[src/rtl/ddr3_mem_pkg.sv]
// Shared types and widths for the DDR3 request arbiter slice.
package ddr3_mem_pkg;

    typedef enum logic [1:0] {ARB, ISSUE, REF} arb_state_t;

    localparam logic CMD_READ  = 1'b1;
    localparam logic CMD_WRITE = 1'b0;

    localparam int DDR3_BA_W    = 3;
    localparam int DDR3_ADDR_W  = 15;
    localparam int DDR3_BURST_W = 64;

    typedef struct packed {
        logic                    cmd;
        logic [DDR3_BA_W-1:0]    ba;
        logic [DDR3_ADDR_W-1:0]  addr;
        logic [DDR3_BURST_W-1:0] wdata;
    } ddr3_cmd_t;

endpackage

[src/rtl/ddr3_refresh_timer.sv]
// Refresh interval counter with saturating postponed-refresh count and sticky overflow.
module ddr3_refresh_timer
    import ddr3_mem_pkg::*;
#(
    parameter int TREFI_CYC    = 7800,
    parameter int REF_MAX_POST = 8
) (
    input  logic       cpu_clk,
    input  logic       RESET_N,
    input  logic       ref_done,
    output logic [3:0] pending,
    output logic       overflow
);

    localparam int CNT_W = $clog2(TREFI_CYC);

    logic [CNT_W-1:0] cnt_q, cnt_d;
    logic [3:0]       pend_q, pend_d;
    logic             ovf_q, ovf_d;
    logic             tick;

    assign tick = (cnt_q == CNT_W'(TREFI_CYC - 1));

    always_comb begin
        cnt_d  = tick ? '0 : cnt_q + 1'b1;
        pend_d = pend_q;
        ovf_d  = ovf_q;
        // A tick and a completed refresh in the same cycle cancel out.
        if (tick && !ref_done) begin
            if (pend_q != 4'(REF_MAX_POST)) pend_d = pend_q + 4'd1;
        end else if (!tick && ref_done && pend_q != 4'd0) begin
            pend_d = pend_q - 4'd1;
        end
        if (tick && pend_q == 4'(REF_MAX_POST)) ovf_d = 1'b1;
    end

    always_ff @(posedge cpu_clk or negedge RESET_N) begin
        if (!RESET_N) begin
            cnt_q  <= '0;
            pend_q <= '0;
            ovf_q  <= 1'b0;
        end else begin
            cnt_q  <= cnt_d;
            pend_q <= pend_d;
            ovf_q  <= ovf_d;
        end
    end

    assign pending  = pend_q;
    assign overflow = ovf_q;

endmodule

[src/rtl/ddr3_req_arbiter.sv]
// Round-robin command arbiter in front of the DDR3 controller, with refresh scheduling
// enabled by defining DDR3_ARB_REFRESH_EN.
module ddr3_req_arbiter
    import ddr3_mem_pkg::*;
#(
    parameter int NUM_REQ      = 4,
    parameter int TREFI_CYC    = 7800,
    parameter int REF_MAX_POST = 8
) (
    input  logic                                      cpu_clk,
    input  logic                                      RESET_N,
    input  logic [NUM_REQ-1:0]                        req_valid,
    input  logic [NUM_REQ-1:0]                        req_cmd,
    input  logic [NUM_REQ-1:0][DDR3_BA_W-1:0]         req_ba,
    input  logic [NUM_REQ-1:0][DDR3_ADDR_W-1:0]       req_addr,
    input  logic [NUM_REQ-1:0][DDR3_BURST_W-1:0]      req_wdata,
    output logic [NUM_REQ-1:0]                        req_gnt,
    output logic                                      cont_valid,
    output logic                                      cont_cmd,
    output logic [DDR3_BA_W-1:0]                      cont_ba,
    output logic [DDR3_ADDR_W-1:0]                    cont_addr,
    output logic [DDR3_BURST_W-1:0]                   cont_wdata,
    input  logic                                      cont_rdy,
    output logic                                      ref_req,
    input  logic                                      ref_ack,
    output logic [3:0]                                ref_pending,
    output logic                                      ref_overflow
);

    localparam int PTR_W = $clog2(NUM_REQ);

    arb_state_t         state_q, state_d;
    logic [PTR_W-1:0]   ptr_q, ptr_d, win_q, win_d, win_c;
    ddr3_cmd_t          cmd_q, cmd_d;
    logic               vld_q, vld_d;
    logic [NUM_REQ-1:0] gnt_q, gnt_d;
    logic               ref_full, ref_any;

    function automatic logic [PTR_W-1:0] rr_pick(input logic [NUM_REQ-1:0] vld,
                                                 input logic [PTR_W-1:0]   ptr);
        logic [PTR_W-1:0] win;
        logic             found;
        int               idx;
        win   = '0;
        found = 1'b0;
        for (int i = 0; i < NUM_REQ; i++) begin
            idx = (int'(ptr) + i) % NUM_REQ;
            if (!found && vld[idx]) begin
                win   = PTR_W'(idx);
                found = 1'b1;
            end
        end
        return win;
    endfunction

    assign win_c = rr_pick(req_valid, ptr_q);

`ifdef DDR3_ARB_REFRESH_EN
    logic ref_done;
    assign ref_done = (state_q == REF) && ref_ack;
    assign ref_req  = (state_q == REF);

    ddr3_refresh_timer #(
        .TREFI_CYC    (TREFI_CYC),
        .REF_MAX_POST (REF_MAX_POST)
    ) u_ref_timer (
        .cpu_clk  (cpu_clk),
        .RESET_N  (RESET_N),
        .ref_done (ref_done),
        .pending  (ref_pending),
        .overflow (ref_overflow)
    );
`else
    assign ref_req      = 1'b0;
    assign ref_pending  = 4'd0;
    assign ref_overflow = 1'b0;
`endif

    assign ref_full = (ref_pending == 4'(REF_MAX_POST));
    assign ref_any  = |ref_pending;

    always_comb begin
        state_d = state_q;
        ptr_d   = ptr_q;
        win_d   = win_q;
        cmd_d   = cmd_q;
        vld_d   = vld_q;
        gnt_d   = '0;
        case (state_q)
            ARB: begin
                // Skip the cycle the grant pulse is out: the winner's req_valid is still high.
                if (gnt_q == '0) begin
                    if (ref_full) begin
                        state_d = REF;
                    end else if (|req_valid) begin
                        win_d   = win_c;
                        cmd_d   = '{cmd:   req_cmd[win_c],   ba:    req_ba[win_c],
                                    addr:  req_addr[win_c],  wdata: req_wdata[win_c]};
                        vld_d   = 1'b1;
                        state_d = ISSUE;
                    end else if (ref_any) begin
                        state_d = REF;
                    end
                end
            end
            ISSUE: begin
                if (vld_q && cont_rdy) begin
                    gnt_d[win_q] = 1'b1;
                    vld_d        = 1'b0;
                    ptr_d        = (win_q == PTR_W'(NUM_REQ - 1)) ? '0 : win_q + 1'b1;
                    state_d      = ARB;
                end
            end
            REF: begin
                if (ref_ack) state_d = ARB;
            end
            default: state_d = ARB;
        endcase
    end

    always_ff @(posedge cpu_clk or negedge RESET_N) begin
        if (!RESET_N) begin
            state_q <= ARB;
            ptr_q   <= '0;
            win_q   <= '0;
            cmd_q   <= '0;
            vld_q   <= 1'b0;
            gnt_q   <= '0;
        end else begin
            state_q <= state_d;
            ptr_q   <= ptr_d;
            win_q   <= win_d;
            cmd_q   <= cmd_d;
            vld_q   <= vld_d;
            gnt_q   <= gnt_d;
        end
    end

    assign req_gnt    = gnt_q;
    assign cont_valid = vld_q;
    assign cont_cmd   = cmd_q.cmd;
    assign cont_ba    = cmd_q.ba;
    assign cont_addr  = cmd_q.addr;
    assign cont_wdata = cmd_q.wdata;

endmodule

[config.mk]
export PLATFORM = ihp-sg13g2
export DESIGN_NAME = ddr3_req_arbiter
export DESIGN_NICKNAME = d
export VERILOG_FILES = /design/src/rtl/ddr3_mem_pkg.sv /design/src/rtl/ddr3_refresh_timer.sv /design/src/rtl/ddr3_req_arbiter.sv
export SDC_FILE = /design/constraint.sdc
export NUM_CORES = 1
export LEC_CHECK = 0
export ABC_CLOCK_PERIOD_IN_PS = 1470
export BUFFER_PORTS_ARGS = -buffer_cell sg13g2_buf_4
export CAP_MARGIN = 20
export CELL_PAD_IN_SITES_DETAIL_PLACEMENT = 0
export CELL_PAD_IN_SITES_GLOBAL_PLACEMENT = 1
export CORE_AREA = 18 18 184 269
export CTS_BUF_LIST = sg13g2_buf_16
export DETAILED_ROUTE_END_ITERATION = 7
export DIE_AREA = 0 0 202 287
export MAX_ROUTING_LAYER = Metal4
export PLACE_DENSITY_LB_ADDON = 0.1
export SLEW_MARGIN = 20
export SYNTH_ARGS = -nofsm -noshare
export SYNTH_HDL_FRONTEND = slang
export SYNTH_SLANG_ARGS = --single-unit
[constraint.sdc]
create_clock -name cpu_clk -period 1.47 [get_ports cpu_clk]
set_input_delay 0.294 -clock cpu_clk [delete_from_list [all_inputs] [get_ports cpu_clk]]
set_output_delay 0.294 -clock cpu_clk [all_outputs]
set_load 0.05 [all_outputs]
[ihp-sg13g2_excerpts/config.mk]
# Excerpt of ihp-sg13g2/config.mk
# The design's config.mk overrides what is set with ?=.
export DONT_USE_CELLS += \
sg13g2_lgcp_1 \
sg13g2_sighold \
sg13g2_slgcp_1 \
sg13g2_dfrbp_2
export IO_PLACER_V ?= Metal2
export IO_PLACER_H ?= Metal3
export CORE_MARGIN ?= 17.5
export PLACE_DENSITY ?= 0.65
export MIN_ROUTING_LAYER    ?= Metal2
export MAX_ROUTING_LAYER    ?= Metal5
[ihp-sg13g2_excerpts/tech.lef]
# Excerpt of ihp-sg13g2/lef/sg13g2_tech.lef
LAYER Metal1
  TYPE ROUTING ;
  DIRECTION HORIZONTAL ;
  PITCH 0.42 ;
  WIDTH 0.16 ;
END Metal1
LAYER Metal2
  TYPE ROUTING ;
  DIRECTION VERTICAL ;
  PITCH 0.48 ;
  WIDTH 0.20 ;
END Metal2
LAYER Metal3
  TYPE ROUTING ;
  DIRECTION HORIZONTAL ;
  PITCH 0.42 ;
  WIDTH 0.20 ;
END Metal3
LAYER Metal4
  TYPE ROUTING ;
  DIRECTION VERTICAL ;
  PITCH 0.48 ;
  WIDTH 0.20 ;
END Metal4
LAYER Metal5
  TYPE ROUTING ;
  DIRECTION HORIZONTAL ;
  PITCH 0.42 ;
  WIDTH 0.20 ;
END Metal5
# Excerpt of ihp-sg13g2/lef/sg13g2_stdcell.lef
SITE CoreSite
  CLASS CORE ;
  SIZE 0.48 BY 3.78 ;
END CoreSite
[ihp-sg13g2_excerpts/setRC.tcl]
# Excerpt of ihp-sg13g2/setRC.tcl
# kohm/um and pF/um, for estimates until the routed wires are extracted.
set_layer_rc -layer Metal2 -resistance 2.53519E-03 -capacitance 1.69121E-04
set_layer_rc -layer Metal3 -resistance 1.54329E-03 -capacitance 1.82832E-04
set_layer_rc -layer Metal4 -resistance 6.31424E-04 -capacitance 1.66454E-04
set_layer_rc -layer Metal5 -resistance 6.84051E-04 -capacitance 8.57431E-05
set_wire_rc -signal -resistance 2.07259E-03 -capacitance 1.73072E-04
set_wire_rc -clock -resistance 2.48603E-03 -capacitance 1.44812E-04
[ihp-sg13g2_excerpts/cells.lib]
/* Parts of the Liberty data used for synthesis and timing (excerpt, values as in the source). It
   holds, for a selection of cell families, the type with the most total area after synthesis of the
   first run. It also covers part of the worst setup path after synthesis of the first run. Delay
   tables are given for some arcs of that path, cut to the rows and columns near its slews and
   loads. Of an arc's conditions, only those that set its delay on the path are kept. Everything
   else is left out. */
/* ihp-sg13g2/lib/sg13g2_stdcell_typ_1p20V_25C.lib */
library (sg13g2_stdcell_typ_1p20V_25C) {
  delay_model : table_lookup;
  capacitive_load_unit (1,pf);
  leakage_power_unit : "1pW";
  time_unit : "1ns";
  voltage_unit : "1V";
  nom_temperature : 25;
  nom_voltage : 1.2;
  operating_conditions (sg13g2_stdcell_typ_1p20V_25C) {
    process : 1;
    temperature : 25;
    voltage : 1.2;
  }
  lu_table_template (TIMING_DELAY_7x7ds1) {
    variable_1 : input_net_transition;
    variable_2 : total_output_net_capacitance;
  }
  cell (sg13g2_a21oi_2) {
    area : 14.5152;
    pin (Y) {
      direction : "output";
      function : "!((A1*A2)+B1)";
      timing () {
        related_pin : "B1";
        timing_sense : negative_unate;
        timing_type : combinational;
        when : "(A1 * !A2)";
        cell_rise (TIMING_DELAY_7x7ds1) {
          index_1 ("0.0186, 0.0966");
          index_2 ("0.001, 0.0468");
          values ( \
            "0.0401992, 0.177198", \
            "0.0660543, 0.212434" \
          );
        }
      }
    }
    pin (A1) {
      direction : "input";
      capacitance : 0.00581304;
    }
    pin (A2) {
      direction : "input";
      capacitance : 0.00608028;
    }
    pin (B1) {
      direction : "input";
      capacitance : 0.00564011;
    }
  }
  cell (sg13g2_a221oi_1) {
    area : 14.5152;
    cell_leakage_power : 157.856;
    pin (Y) {
      direction : "output";
      function : "!((A1*A2)+(B1*B2)+C1)";
    }
    pin (A1) {
      direction : "input";
      capacitance : 0.00296655;
    }
    pin (A2) {
      direction : "input";
      capacitance : 0.00300247;
    }
    pin (B1) {
      direction : "input";
      capacitance : 0.00292453;
    }
    pin (B2) {
      direction : "input";
      capacitance : 0.00302059;
    }
    pin (C1) {
      direction : "input";
      capacitance : 0.0028559;
    }
  }
  cell (sg13g2_and3_2) {
    area : 12.7008;
    pin (X) {
      direction : "output";
      function : "(A*B*C)";
      timing () {
        related_pin : "B";
        timing_sense : positive_unate;
        timing_type : combinational;
        cell_rise (TIMING_DELAY_7x7ds1) {
          index_1 ("0.0966, 0.174");
          index_2 ("0.001, 0.0468");
          values ( \
            "0.153584, 0.242931", \
            "0.179479, 0.270298" \
          );
        }
      }
    }
    pin (A) {
      direction : "input";
      capacitance : 0.00255446;
    }
    pin (B) {
      direction : "input";
      capacitance : 0.00252396;
    }
    pin (C) {
      direction : "input";
      capacitance : 0.00252784;
    }
  }
  cell (sg13g2_buf_8) {
    area : 23.5872;
    pin (X) {
      direction : "output";
      function : "A";
      timing () {
        related_pin : "A";
        timing_sense : positive_unate;
        timing_type : combinational;
        cell_fall (TIMING_DELAY_7x7ds1) {
          index_1 ("0.0186, 0.0966");
          index_2 ("0.001, 0.1872, 0.312");
          values ( \
            "0.0630408, 0.128584, 0.164302", \
            "0.100198, 0.166951, 0.202729" \
          );
        }
      }
    }
    pin (A) {
      direction : "input";
      capacitance : 0.00856578;
    }
  }
  cell (sg13g2_dfrbpq_1) {
    area : 48.9888;
    cell_leakage_power : 510.516;
    pin (Q) {
      direction : "output";
      function : "IQ";
      timing () {
        related_pin : "CLK";
        timing_sense : non_unate;
        timing_type : rising_edge;
        cell_fall (TIMING_DELAY_7x7ds1) {
          index_1 ("0.0186, 0.0966");
          index_2 ("0.0234, 0.039, 0.0648");
          values ( \
            "0.209118, 0.243731, 0.300859", \
            "0.246853, 0.281603, 0.338701" \
          );
        }
      }
    }
    pin (CLK) {
      direction : "input";
      capacitance : 0.00276968;
    }
    pin (D) {
      direction : "input";
      capacitance : 0.00141962;
    }
    pin (RESET_B) {
      direction : "input";
      capacitance : 0.00508666;
    }
    ff (IQ,IQN) {
      clear : "RESET_B'";
      clocked_on : "CLK";
      next_state : "D";
    }
  }
  cell (sg13g2_or4_1) {
    area : 14.5152;
    cell_leakage_power : 124.109;
    pin (X) {
      direction : "output";
      function : "(A+B+C+D)";
    }
    pin (A) {
      direction : "input";
      capacitance : 0.00258785;
    }
    pin (B) {
      direction : "input";
      capacitance : 0.00249715;
    }
    pin (C) {
      direction : "input";
      capacitance : 0.00246439;
    }
    pin (D) {
      direction : "input";
      capacitance : 0.00238229;
    }
  }
}
-- Yosys cells after proc, flatten, opt, wreduce, memory -nomap -nowiden
Cells that the tools add are included.
- logic and storage cells: 89
- output and inout bits: 94
- input port bits: 340
- bits in registers: 94
- mux-type cells: 40
- eq/ne operators: 7
- order comparisons: 7
- reductions and logical operators: 19
- add/sub/neg operators: 4
- bitwise operators: 3
- operator list (operator ; count):
    64-bit binary-select mux with 2-bit select ; 1
    64-bit 2-to-1 mux ; 1
    15-bit binary-select mux with 2-bit select ; 1
    2-bit 2-to-1 mux ; 9
    1-bit 2-to-1 mux ; 15
    15-bit 2-to-1 mux ; 1
    3-bit by 4-bit < comparator with 1-bit output, second input constant ; 3
    1-bit binary-select mux with 2-bit select ; 5
    2-bit by 3-bit < comparator with 1-bit output, second input constant ; 3
    4-bit 2-to-1 mux ; 2
    2-bit inequality test, second input constant ; 4
    4-bit AND reduction ; 2
    3-bit binary-select mux with 2-bit select ; 1
    2-bit case mux with 3 select lines ; 1
    2-bit OR reduction ; 3
    1-bit logical AND ; 5
    2-bit by 1-bit adder with 2-bit output, second input constant ; 2
    2-bit adder, second input constant ; 2
    2-bit equality test, second input constant ; 2
    4-bit zero test ; 1
    4-bit OR reduction ; 1
    1-bit AND, first input constant ; 3
    1-bit zero test ; 3
    3-bit 2-to-1 mux ; 1
    other kinds (8) ; 8

-- Logic depth before layout (Yosys ltp)
Gate-level depths: netlist of the first run.
- depth in word-level cells: 16
- mapped depth: 9
- mapped depth without buffers: 5

-- Least setup slack after synthesis of the first run
No wires, ideal clock.
- kind: register to register
- start: register, netlist name cont_valid
- end: register cmd_q (netlist bit cont_addr[2])
- cell stages (with the launch flop): 9
- clock period less this slack: 1.293 ns
- arrival time: 1.161 ns
- setup time: 0.132 ns
- setup slack: 0.177 ns
- buffers on the path: 3
- data required time: 1.338 ns
- path through: dfrbpq_1 -> nor4_2 -> and3_2 -> buf_4 -> o21ai_1 -> buf_8 -> buf_16 -> a21oi_2 -> a221oi_1
- RTL lines (item ; line ; source):
    end signal, assigned ; ddr3_req_arbiter.sv:133 ; cmd_q <= cmd_d;
    end, declared ; ddr3_req_arbiter.sv:34 ; ddr3_cmd_t cmd_q, cmd_d;

-- Worst setup path after layout of the first run
- start: register ptr_q[1]
- end: register cmd_q (netlist bit cont_wdata[30])
- longest elaborated chain between the ends: 14
- elaborated cells between the ends (all ways): 29
- classes of those cells: 3 x add/sub; 20 x mux; 6 x reduce/logical
- ends and longest elaborated chain (item ; line ; source):
    start, declared ; ddr3_req_arbiter.sv:33 ; logic [PTR_W-1:0] ptr_q, ptr_d, win_q, win_d, win_c;
    start signal, assigned ; ddr3_req_arbiter.sv:131 ; ptr_q <= ptr_d;
    2-bit by 1-bit adder with 2-bit output / 1-bit binary-select mux with 2-bit select (equally long branches) ; ddr3_req_arbiter.sv:47, ddr3_req_arbiter.sv:48 ;
    1-bit binary-select mux with 2-bit select / 1-bit 2-to-1 mux (equally long branches) ; ddr3_req_arbiter.sv:48 ; if (!found && vld[idx]) begin
    1-bit 2-to-1 mux (implied by the code) ; ddr3_req_arbiter.sv:48 ;
    1-bit 2-to-1 mux (implied by the code) / 1-bit zero test (equally long branches) ; ddr3_req_arbiter.sv:48 ;
    1-bit logical AND ; ddr3_req_arbiter.sv:48 ;
    1-bit 2-to-1 mux ; ddr3_req_arbiter.sv:48 ;
    1-bit zero test ; ddr3_req_arbiter.sv:48 ;
    1-bit logical AND ; ddr3_req_arbiter.sv:48 ;
    1-bit 2-to-1 mux ; ddr3_req_arbiter.sv:48 ;
    1-bit zero test ; ddr3_req_arbiter.sv:48 ;
    1-bit logical AND ; ddr3_req_arbiter.sv:48 ;
    2-bit 2-to-1 mux * ; ddr3_req_arbiter.sv:48 ;
    64-bit binary-select mux with 2-bit select * ; ddr3_req_arbiter.sv:98 ; addr: req_addr[win_c], wdata: req_wdata[win_c]};
    64-bit 2-to-1 mux (implied by the code) * ; ddr3_req_arbiter.sv:98 ;
Every way passes the cells marked *; elsewhere a longest branch is shown, timed or not. The select of a mux whose other input is x is not followed.
A chain may end at the register's enable or synchronous reset.

-- Use of the excerpt's cells after synthesis of the first run
- cells by type (cell ; count ; area of all instances (µm²)):
    dfrbpq_1 ; 92 ; 4507.0
    a221oi_1 ; 84 ; 1219.3
    or4_1 ; 84 ; 1219.3
    a21oi_2 ; 72 ; 1045.1
    buf_8 ; 16 ; 377.4
    and3_2 ; 1 ; 12.7
    other types (20) ; 377 ; 3382.0
    total ; 726 ; 11762.8

-- Worst setup path after synthesis of the first run, arc by arc
No wires, ideal clock.
- kind: register to register
- clock arrival at the launching flip-flop: 0.0000 ns
- arcs (cell ; arc ; transitions ; input slew (ns) ; load (pF) ; cell delay (ns)):
    dfrbpq_1 ; CLK -> Q ; rise -> fall ; 0.0000 ; 0.0644 ; 0.2909
    nor4_2 ; A -> Y ; fall -> rise ; 0.2008 ; 0.0057 ; 0.1859
    and3_2 ; B -> X ; rise -> rise ; 0.1282 ; 0.0039 ; 0.1698
    buf_4 ; A -> X ; rise -> rise ; 0.0370 ; 0.0166 ; 0.0935
    o21ai_1 ; B1 -> Y ; rise -> fall ; 0.0346 ; 0.0084 ; 0.0675
    buf_8 ; A -> X ; fall -> fall ; 0.0950 ; 0.1258 ; 0.1441
    buf_16 ; A -> X ; fall -> fall ; 0.0632 ; 0.0550 ; 0.0940
    a21oi_2 ; B1 -> Y ; fall -> rise ; 0.0276 ; 0.0030 ; 0.0494
    a221oi_1 ; A2 -> Y ; rise -> fall ; 0.0403 ; 0.0014 ; 0.0664
- arrival time: 1.1615 ns
- data required time: 1.3384 ns
- setup slack: 0.1769 ns

==> metrics.md, run 1 <==
| Metric | Value |
|---|---|
| Rel. slew slack | `90.5%` |
| Reg clk slew, reported paths | `0.03 ns` |
| CTS Root Cell | `buf_16` |
| Synth warn | `1` |
| Cells after Synth | `726` |
| Yosys top cell by area | `dfrbpq_1` |
| Commonest non-fill, non-tap cell in the layout | `buf_4` |
| R2r startpoint | `ptr_q[1]$_DFFE_PN0P_` |
| Initial core utilization | `28.5%` |
| NumNets Final | `1591` |
| Clk_skew | `0.00305 ns` |
| Worst path required time | `about 1.5 ns` |
| Crit share post-route | `93.1%` |
| Worst-Skew Late Latency | `between 0.2 and 0.25 ns` |
| Commonest cells after routing, fill and taps aside | `441 x buf_4, 92 x dfrbpq_1, 88 x nor2_1, 88 x o21ai_1, 87 x nand2_1` |
| WL Metal2 | `between 20 and 25 mm` |
| Pre-CTS worst setup slack | `-0.119 ns` |
| Final WS setup | `0.101 ns` |
| Vias in the first global route | `~8000` |
| Hold crit path type | `in2reg` |
| R2R cell count | `8` |
| Multi-input logic area | `5880 sq um` |
| Placed cell areas | `18700 sq um` |
| CTS Buf Count | `17` |
| Worst-path maximum fanout | `8` |
| Wire length on Metal3 | `23.2 mm` |
| RSZ-0062 raised after global routing | `yes` |
| First-pass GRT wire length | `66.6 mm` |
| I/O pins | `434` |
| Synthesized area per cell | `16.2 sq um` |
| Overflow left after global routing | `0` |
| Post-route DRC | `0` |
| Sequential standard cell area | `4510 sq um` |
| Post-route antenna net violation count | `0` |
| Worst Setup End Kind | `flip-flop` |
| First-pass iteration count of the detailed router | `4` |
| Die footprint | `about 58000 sq um` |
| Vias | `7403` |
| Number of distinct library cells after synthesis | `26` |
| Power per cell area | `892 nW/um^2` |
| Period minus WS final | `1.37 ns` |
| # setup viols final | `0` |
| Fmax | `730 MHz` |
| Diode count | `0` |
| Sequential fraction of the synthesis area | `38.3%` |
| DRT Wirelength | `46.6 mm` |
| GPL Wtd Cong | `0.775` |
| Static Leak | `around 1500 nW` |
| Core area | `about 41000 sq um` |
| Power Total | `0.0174 W` |
| Placed wire-length estimate | `~40 mm` |
| Yosys top cell area share | `a little under two fifths` |
| Setup crit start kind | `flip-flop` |
| Post-route cell area | `a little under 20000 sq um` |
| Number of vias per cell | `a little under 6` |
| Max-cap violations | `0` |
| Die width | `202 microns` |
| Clock sinks | `just over 90` |
| Critical Path AT | `1.43 ns` |
| VDD IR max | `0.0217 V` |
| Yosys reg bits | `just over 90` |
| WHS Endpoint | `cont_valid$_DFFE_PN0P_` |
| Wirelength per Cell | `37.2 microns` |
| Detailed-routed wire length on Metal4 | `709 microns` |
| Layout cell share with drive strength beyond 1 | `between 40% and 50%` |
| Tightest Pin Transition | `0.238 ns` |
| Fin. Hold Viols | `0` |
| Starting DRT DRC Count | `364` |
| Die Span Y | `287 microns` |
| Min-delay src | `cont_rdy` |
| Pin count of the biggest net entering global routing | `17` |
| Max H-tree Level | `4` |
| Reg2reg setup slack | `0.10 ns` |
| Port Buffer Count | `between 400 and 500` |
| Area contributors post-synth | `dfrbpq_1 38%, a221oi_1 10%, or4_1 10%` |
| Filler instances | `2517` |
| Max clock buf depth | `2` |
| Initial antenna violation count | `0` |
| Tot GR Track Use | `about 15%` |
| Hold Path Stages | `2` |
| Row count | `66` |
| Mapped cell area | `11800 sq um` |
| Max-fanout violation count | `1` |
| Critical path class | `reg2reg` |
| Syn-to-layout area delta | `65.9%` |
| R2r endpoint | `cont_wdata[30]$_DFFE_PN0P_` |
| Failing checks | `fanout limit` |
| Num tapcells | `0` |
| Status | `finished, violations left` |
| Max Slew Vio Count | `0` |
| CTS tree | `done` |
==> cell type report <==
| type | instances | share of cell area, % |
|---|---|---|
| clock buffer | 17 | 3.95 |
| clock inverter | 4 | 0.112 |
| inverter | 6 | 0.167 |
| multi-input combinational | 534 | 30.1 |
| sequential | 92 | 23.1 |
| tie | 6 | 0.223 |
| timing repair buffer | 594 | 42.3 |
==> metal layers <==
layer	global-route usage (%)	vias up	share of wire (%)
Metal1	-	3849	-
Metal2	24.9	3464	49
Metal3	18.6	90	50
Metal4	0	0	1.5
Metal5	-	-	0
==> where the power goes <==
part | total [W] | internal, W | switching [W]
clock network | 0.00250 | 0.00168 | 0.000826
registers | 0.00550 | 0.00507 | 0.000429
logic | 0.00940 | 0.00397 | 0.00543
total | 0.0174 | 0.0107 | 0.00669
==> state kept, by name (all words and copies together) (netlist names) <==
register	cells
win_q	2
cont_valid	1
req_gnt	4
ptr_q	2
cont_addr	15
cont_wdata	64
cont_cmd	1
cont_ba	3
==> synthesized netlist by cell type, drive strengths merged <==
| cell type | n |
|---|---|
| or4 | 84 |
| tielo | 1 |
| a21oi | 87 |
| buf | 93 |
| or3 | 2 |
| and3 | 1 |
| nand3 | 2 |
| nand2 | 88 |
| o21ai | 88 |
| xor2 | 1 |
| nor2 | 88 |
| and2 | 1 |
| dfrbpq | 92 |
| nor4 | 1 |
| nor2b | 1 |
| inv | 6 |
| nor3 | 4 |
| a221oi | 84 |
| nand2b | 2 |
==> critical path: stages (launching register included) <==
cell and delay [ns]:
dfrbpq_1 0.22, nand2b_1 0.11, a21oi_2 0.10, nor3_2 0.14, buf_4 0.17, buf_8 0.11, buf_2 0.11, a21oi_2 0.07
a221oi_1 0.18
==> how the worst max path moves through the flow <==
| stage | startpoint | end | depth (start not counted) | slack (ns) |
|---|---|---|---|---|
| floorplan | cont_valid$_DFFE_PN0P_ | cont_addr[2]$_DFFE_PN0P_ | 8 | 0.18 |
| global placement | req_valid[0] | cont_wdata[30]$_DFFE_PN0P_ | 9 | -0.07 |
| detailed placement | req_valid[0] | cont_wdata[30]$_DFFE_PN0P_ | 9 | -0.12 |
| CTS | ptr_q[1]$_DFFE_PN0P_ | cont_wdata[30]$_DFFE_PN0P_ | 8 | 0.05 |
| global route | ptr_q[1]$_DFFE_PN0P_ | cont_wdata[30]$_DFFE_PN0P_ | 8 | -0.02 |
| finish | ptr_q[1]$_DFFE_PN0P_ | cont_wdata[30]$_DFFE_PN0P_ | 8 | 0.10 |
==> kinds of logic after synthesis <==
| family | after synthesis | synth area share (%) |
|---|---|---|
| AOI/OAI and AO/OA | 259 | 27.2 |
| DFF | 92 | 38.3 |
| other | 1 | 0.0617 |
| xor gates and xnor gates | 1 | 0.123 |
| and+or+nand+nor | 274 | 22.7 |
| buffers and inverters | 99 | 11.6 |
==> metrics by stage <==
step	hold WS, ns	instances	TNS [ns]	utilization [%]
4_1_cts	0.197	1253	0	47.2
6_report	0.232	1253	0	47.2
3_5_place_dp	0.288	1232	-0.616	45.3
3_3_place_gp	0.291	1232	-0.369	45.3
2_1_floorplan	0.266	731	0	-
5_1_grt	0.198	1253	-0.0181	47.2
==> timing repair <==
action | 4_1_cts | 5_1_grt
setup buffers | 0 | 0
gates resized for setup | 1 | 2
hold buffers | 0 | 0
pin swaps | 0 | 1
setup endpoints to repair | 1 | 4
Power figures use the tool's default switching activity.
==> run 2, diff against run 1 <==
--- a/config.mk
+++ b/config.mk
@@ -5,7 +5,7 @@
 export SDC_FILE = /design/constraint.sdc
 export NUM_CORES = 1
 export LEC_CHECK = 0
-export ABC_CLOCK_PERIOD_IN_PS = 1470
+export ABC_CLOCK_PERIOD_IN_PS = 1490
 export BUFFER_PORTS_ARGS = -buffer_cell sg13g2_buf_4
 export CAP_MARGIN = 20
 export CELL_PAD_IN_SITES_DETAIL_PLACEMENT = 0
@@ -16,6 +16,7 @@
 export DIE_AREA = 0 0 202 287
 export MAX_ROUTING_LAYER = Metal4
 export PLACE_DENSITY_LB_ADDON = 0.1
+export SKIP_CTS_REPAIR_TIMING = 1
 export SLEW_MARGIN = 20
 export SYNTH_ARGS = -nofsm -noshare
 export SYNTH_HDL_FRONTEND = slang
==> constraint.sdc (replaced) <==
create_clock -name cpu_clk -period 1.49 [get_ports cpu_clk]
set_input_delay 0.298 -clock cpu_clk [delete_from_list [all_inputs] [get_ports cpu_clk]]
set_output_delay 0.298 -clock cpu_clk [all_outputs]
set_load 0.05 [all_outputs]
==> metrics.md, run 2 (same netlist as run 1, synthesis figures left out) <==
| Metric | Value |
|---|---|
| Status | `finished, violations left` |
| Failing checks | `fanout limit` |
| Power Total | `~0.017 W` |
| Post-route antenna net violation count | `0` |
| Reg clk slew, reported paths | `0.03 ns` |
| Max H-tree Level | `4` |
| Worst-Skew Late Latency | `0.22 ns` |
| # setup viols final | `0` |
| Detailed-routed wire length on Metal4 | `647 microns` |
| Critical path class | `reg2reg` |
| DRT Wirelength | `46.6 mm` |
| Wirelength per Cell | `37.0 microns` |
| Initial antenna violation count | `0` |
| Worst path required time | `1.57 ns` |
| Worst-path maximum fanout | `7` |
| Vias in the first global route | `8426` |
| Max FFs per register | `64` |
| RSZ-0062 raised after global routing | `yes` |
| WL Metal2 | `approximately 23 mm` |
| Crit share post-route | `91.2%` |
| Fmax | `736 MHz` |
| Commonest cells after routing, fill and taps aside | `440 x buf_4, 92 x dfrbpq_1, 88 x nor2_1, 88 x o21ai_1, 87 x nand2_1` |
| Wire length on Metal3 | `22.9 mm` |
| Port Buffer Count | `between 400 and 500` |
| I/O pins | `434` |
| Delay-heaviest family, CP | `buffers and inverters` |
| CTS Buf Count | `17` |
| Metal4 global-route usage | `0%` |
| Pre-CTS worst setup slack | `-0.135 ns` |
| CP Launch Point | `ptr_q[1]$_DFFE_PN0P_` |
| First-pass GRT wire length | `67.0 mm` |
| Clk_skew | `just under 0.008 ns` |
| Cell Chain, Critical Path | `nand2b_1 > a21oi_2 > nor3_2 > buf_4 > buf_4 > buf_2 > o21ai_1 > a221oi_1` |
| Setup crit start kind | `flip-flop` |
| R2r startpoint | `ptr_q[1]$_DFFE_PN0P_` |
| NumNets Final | `between 1500 and 2000` |
| Static Leak | `1550 nW` |
| Max-fanout violation count | `1` |
| CP Buf/Inv Count | `3` |
| CP max-delay cell | `dfrbpq_1` |
| Vias | `7370` |
| Crit-path max cell delay | `0.22 ns` |
| Fin Setup TNS | `0 ns` |
| Period minus WS final | `about 1.4 ns` |
| GPL Wtd Cong | `0.764` |
| CTS tree | `done` |
| Filler instances | `2488` |
| Max clock buf depth | `2` |
| CTS Root Cell | `buf_16` |
| Final WS setup | `0.132 ns` |
| Clock sinks | `between 90 and 100` |
| Power per cell area | `883 nW/um^2` |
| Pin count of the biggest net entering global routing | `17` |
| Metal3 Track Usage GR | `18.5%` |
| Die Span Y | `287 microns` |
| Rel. slew slack | `90.7%` |
| Post-route DRC | `0` |
| Die width | `202 microns` |
| Min-delay src | `cont_rdy` |
| Max-cap violations | `0` |
| Worst Setup End Kind | `flip-flop` |
| Tightest Pin Transition | `0.233 ns` |
| Final core occ | `47.1%` |
| Initial core utilization | `between 20% and 30%` |
| Tot GR Track Use | `15.0%` |
| Overflow left after global routing | `0` |
| Number of vias per cell | `5.85` |
| Core area | `41300 sq um` |
| Diode count | `0` |
| GR Util Metal2 | `25.3%` |
| Critical Path AT | `about 1.4 ns` |
| Commonest non-fill, non-tap cell in the layout | `buf_4` |
| Hold crit path type | `in2reg` |
| Row count | `66` |
| Die footprint | `58000 sq um` |
| Layout cell share with drive strength beyond 1 | `about half` |
| Syn-to-layout area delta | `65.5%` |
| Fin. Hold Viols | `0` |
| Num tapcells | `0` |
| VDD IR max | `0.0156 V` |
| Max Slew Vio Count | `0` |
| GRT busiest layer | `Metal2` |
| Placed wire-length estimate | `40.3 mm` |
| First-pass iteration count of the detailed router | `4` |
| Starting DRT DRC Count | `around 300` |
| Most Frequent Cell on Critical Path | `buf_4` |
run 2: final timing paths:
path	cells after the start	slack, ns	end
setup reg to reg	8	0.13	cont_wdata[3]$_DFFE_PN0P_
setup / recovery	8	0.13	cont_wdata[3]$_DFFE_PN0P_
hold reg to reg	1	0.29	req_gnt[1]$_DFF_PN0_
min in group asynchronous	1	0.31	cont_wdata[16]$_DFFE_PN0P_
max in group asynchronous	3	0.74	cont_valid$_DFFE_PN0P_
hold / removal	2	0.23	cont_valid$_DFFE_PN0P_
run 2: final cells by class:
class                           count  area [sq um]  area share [%]
Timing Repair Buffer              601          8200            42.2
Tie cell                            6          43.5           0.224
Clock inverter                      4          21.8           0.112
Multi-Input combinational cell    534          5880            30.2
Inverter                            6          32.7           0.168
Sequential cell                    92          4510            23.2
Clock buffer                       17           771            3.96
run 2: power breakdown:
part	switching (W)	total [W]	internal (W)
sequential	0.000436	0.00544	0.00500
combinational	0.00538	0.00927	0.00389
clock	0.000820	0.00247	0.00165
total	0.00664	0.0172	0.0105
run 2: per-layer routing:
layer	share of wire, %	vias to the layer above
Metal5	0	-
Metal4	1.4	0
Metal3	49	62
Metal2	50	3452
Metal1	-	3856
run 2: through the flow:
stage                     cell area [sq um]  hold slack (ns)  std cells
after floorplan                       11800            0.266        731
after global placement                18600            0.286       1235
after detailed placement              18600            0.290       1236
after CTS                             19400            0.200       1257
after global routing                  19500            0.183       1260
final                                 19500            0.229       1260
==> run 3, diff against run 2 <==
--- a/config.mk
+++ b/config.mk
@@ -10,12 +10,13 @@
 export CAP_MARGIN = 20
 export CELL_PAD_IN_SITES_DETAIL_PLACEMENT = 0
 export CELL_PAD_IN_SITES_GLOBAL_PLACEMENT = 1
-export CORE_AREA = 18 18 184 269
+export CORE_AREA = 22 22 188 273
 export CTS_BUF_LIST = sg13g2_buf_16
 export DETAILED_ROUTE_END_ITERATION = 7
-export DIE_AREA = 0 0 202 287
+export DIE_AREA = 0 0 210 295
 export MAX_ROUTING_LAYER = Metal4
 export PLACE_DENSITY_LB_ADDON = 0.1
+export RECOVER_POWER = 50
 export SKIP_CTS_REPAIR_TIMING = 1
 export SLEW_MARGIN = 20
 export SYNTH_ARGS = -nofsm -noshare
==> metrics.md, run 3 (same netlist as run 1, synthesis figures left out) <==
| Metric | Value |
|---|---|
| Worst-path maximum fanout | `8` |
| Max FFs per register | `64` |
| Worst path required time | `1.58 ns` |
| Reg clk slew, reported paths | `0.03 ns` |
| Port Buffer Count | `426` |
| Period minus WS final | `1.43 ns` |
| Fin. Hold Viols | `0` |
| CTS Buf Count | `17` |
| Post-route DRC | `0` |
| Hold crit path type | `in2reg` |
| Failing checks | `fanout limit` |
| Worst Setup End Kind | `flip-flop` |
| Worst-Skew Late Latency | `0.23 ns` |
| Crit share post-route | `96.2%` |
| Commonest non-fill, non-tap cell in the layout | `buf_4` |
| Max H-tree Level | `4` |
| Number of vias per cell | `5.97` |
| Static Leak | `1550 nW` |
| First-pass iteration count of the detailed router | `4` |
| CTS Root Cell | `buf_16` |
| Critical path class | `reg2reg` |
| Placed Instances | `1237` |
| I/O pins | `434` |
| Clk_skew | `0.00680 ns` |
| Vias | `7516` |
| Non-Filler Instances | `1260` |
| Starting DRT DRC Count | `364` |
| Core area | `41300 sq um` |
| Syn-to-layout area delta | `64.6%` |
| Tot GR Track Use | `14.7%` |
| Diode count | `0` |
| Die width | `roughly 210 microns` |
| Pin count of the biggest net entering global routing | `17` |
| Row count | `66` |
| Max clock buf depth | `2` |
| Num tapcells | `0` |
| Max Slew Vio Count | `0` |
| GPL Wtd Cong | `between 0.8 and 0.9` |
| Sequential standard cell area | `4510 sq um` |
| Rel. slew slack | `~89%` |
| Fmax | `698 MHz` |
| Max-cap violations | `0` |
| # setup viols final | `0` |
| Critical Path AT | `1.52 ns` |
| CTS tree | `done` |
| Initial core utilization | `between 20% and 30%` |
| Setup crit start kind | `flip-flop` |
| Tightest Pin Transition | `0.282 ns` |
| First-pass GRT wire length | `69.6 mm` |
| Die footprint | `62000 sq um` |
| Clock sinks | `92` |
| Placed wire-length estimate | `between 40 and 50 mm` |
| Wirelength per Cell | `38.8 microns` |
| Commonest cells after routing, fill and taps aside | `411 x buf_4, 109 x buf_1, 92 x dfrbpq_1, 88 x nor2_1, 88 x o21ai_1` |
| Vias in the first global route | `8450` |
| Overflow left after global routing | `0` |
| Power per cell area | `about 900 nW/um^2` |
| NumNets Final | `1598` |
| Status | `finished, violations left` |
| Layout cell share with drive strength beyond 1 | `between 40% and 50%` |
| Max-fanout violation count | `1` |
| RSZ-0062 raised after global routing | `yes` |
| Post-route antenna net violation count | `0` |
| Initial antenna violation count | `0` |
| Die Span Y | `295 microns` |
| Filler instances | `2498` |
| WHS | `0.233 ns` |
| Multi-input logic area | `5880 sq um` |
| VDD IR max | `0.0140 V` |
| DRT Wirelength | `about 50 mm` |
run 3: cell count changes in the layout (fill, tap and decap cells not counted):
cell   previous run  this run
buf_8            30        37
buf_4           440       411
buf_1            83       109
buf_2            46        42
run 3: per-layer routing:
| metal | vias up | track usage (%) | wire [microns] |
|---|---|---|---|
| Metal1 | 3863 | - | - |
| Metal2 | 3548 | 24.6 | 24100 |
| Metal3 | 105 | 18.4 | 24200 |
| Metal4 | 0 | 0 | 648 |
| Metal5 | - | - | 0 |
run 3: layout make-up:
type	count	area share, %
sequential	92	23.3
tie	6	0.225
clock inverter	4	0.112
inverter	6	0.169
clock buffer	17	3.98
timing repair buffer	601	41.8
multi-input combinational	534	30.4
run 3: final timing paths:
kind	from	to	slack [ns]	cells after the start
hold / removal	cont_rdy	cont_valid$_DFFE_PN0P_	0.23	2
hold reg to reg	win_q[1]$_DFFE_PN0P_	req_gnt[1]$_DFF_PN0_	0.30	1
setup / recovery	ptr_q[1]$_DFFE_PN0P_	cont_wdata[18]$_DFFE_PN0P_	0.06	9
max in group asynchronous	RESET_N	cont_cmd$_DFFE_PN0P_	0.45	3
min in group asynchronous	RESET_N	cont_wdata[5]$_DFFE_PN0P_	0.43	1
setup reg to reg	ptr_q[1]$_DFFE_PN0P_	cont_wdata[18]$_DFFE_PN0P_	0.06	9
run 3: worst max-delay path, stage by stage (launching register included):
cell and delay [ns]:
dfrbpq_1 0.22, nand2b_1 0.11, a21oi_2 0.08, nor3_2 0.17, buf_8 0.13, buf_1 0.11, buf_4 0.16, buf_8 0.10
a21oi_1 0.07, a221oi_1 0.14
run 3: per-stage QoR:
stage               TNS (ns)  utilization, %  total power, W  instance area [sq um]  setup slack, ns
global placement    -0.00972            45.4          0.0149                  18700         -0.00570
finish                     0            46.9          0.0171                  19400           0.0566
CTS                  -0.0862            47.4          0.0175                  19600          -0.0528
detailed placement     -1.68            45.4          0.0149                  18800           -0.175
global route          -0.211            46.9          0.0180                  19400          -0.0386
floorplan                  0               -          0.0111                  11800            0.197
run 3: report_power, final:
group / switching (W) / internal (W) / total (W)
combinational: 0.00540 / 0.00377 / 0.00917
sequential: 0.000411 / 0.00500 / 0.00541
clock: 0.000818 / 0.00165 / 0.00247
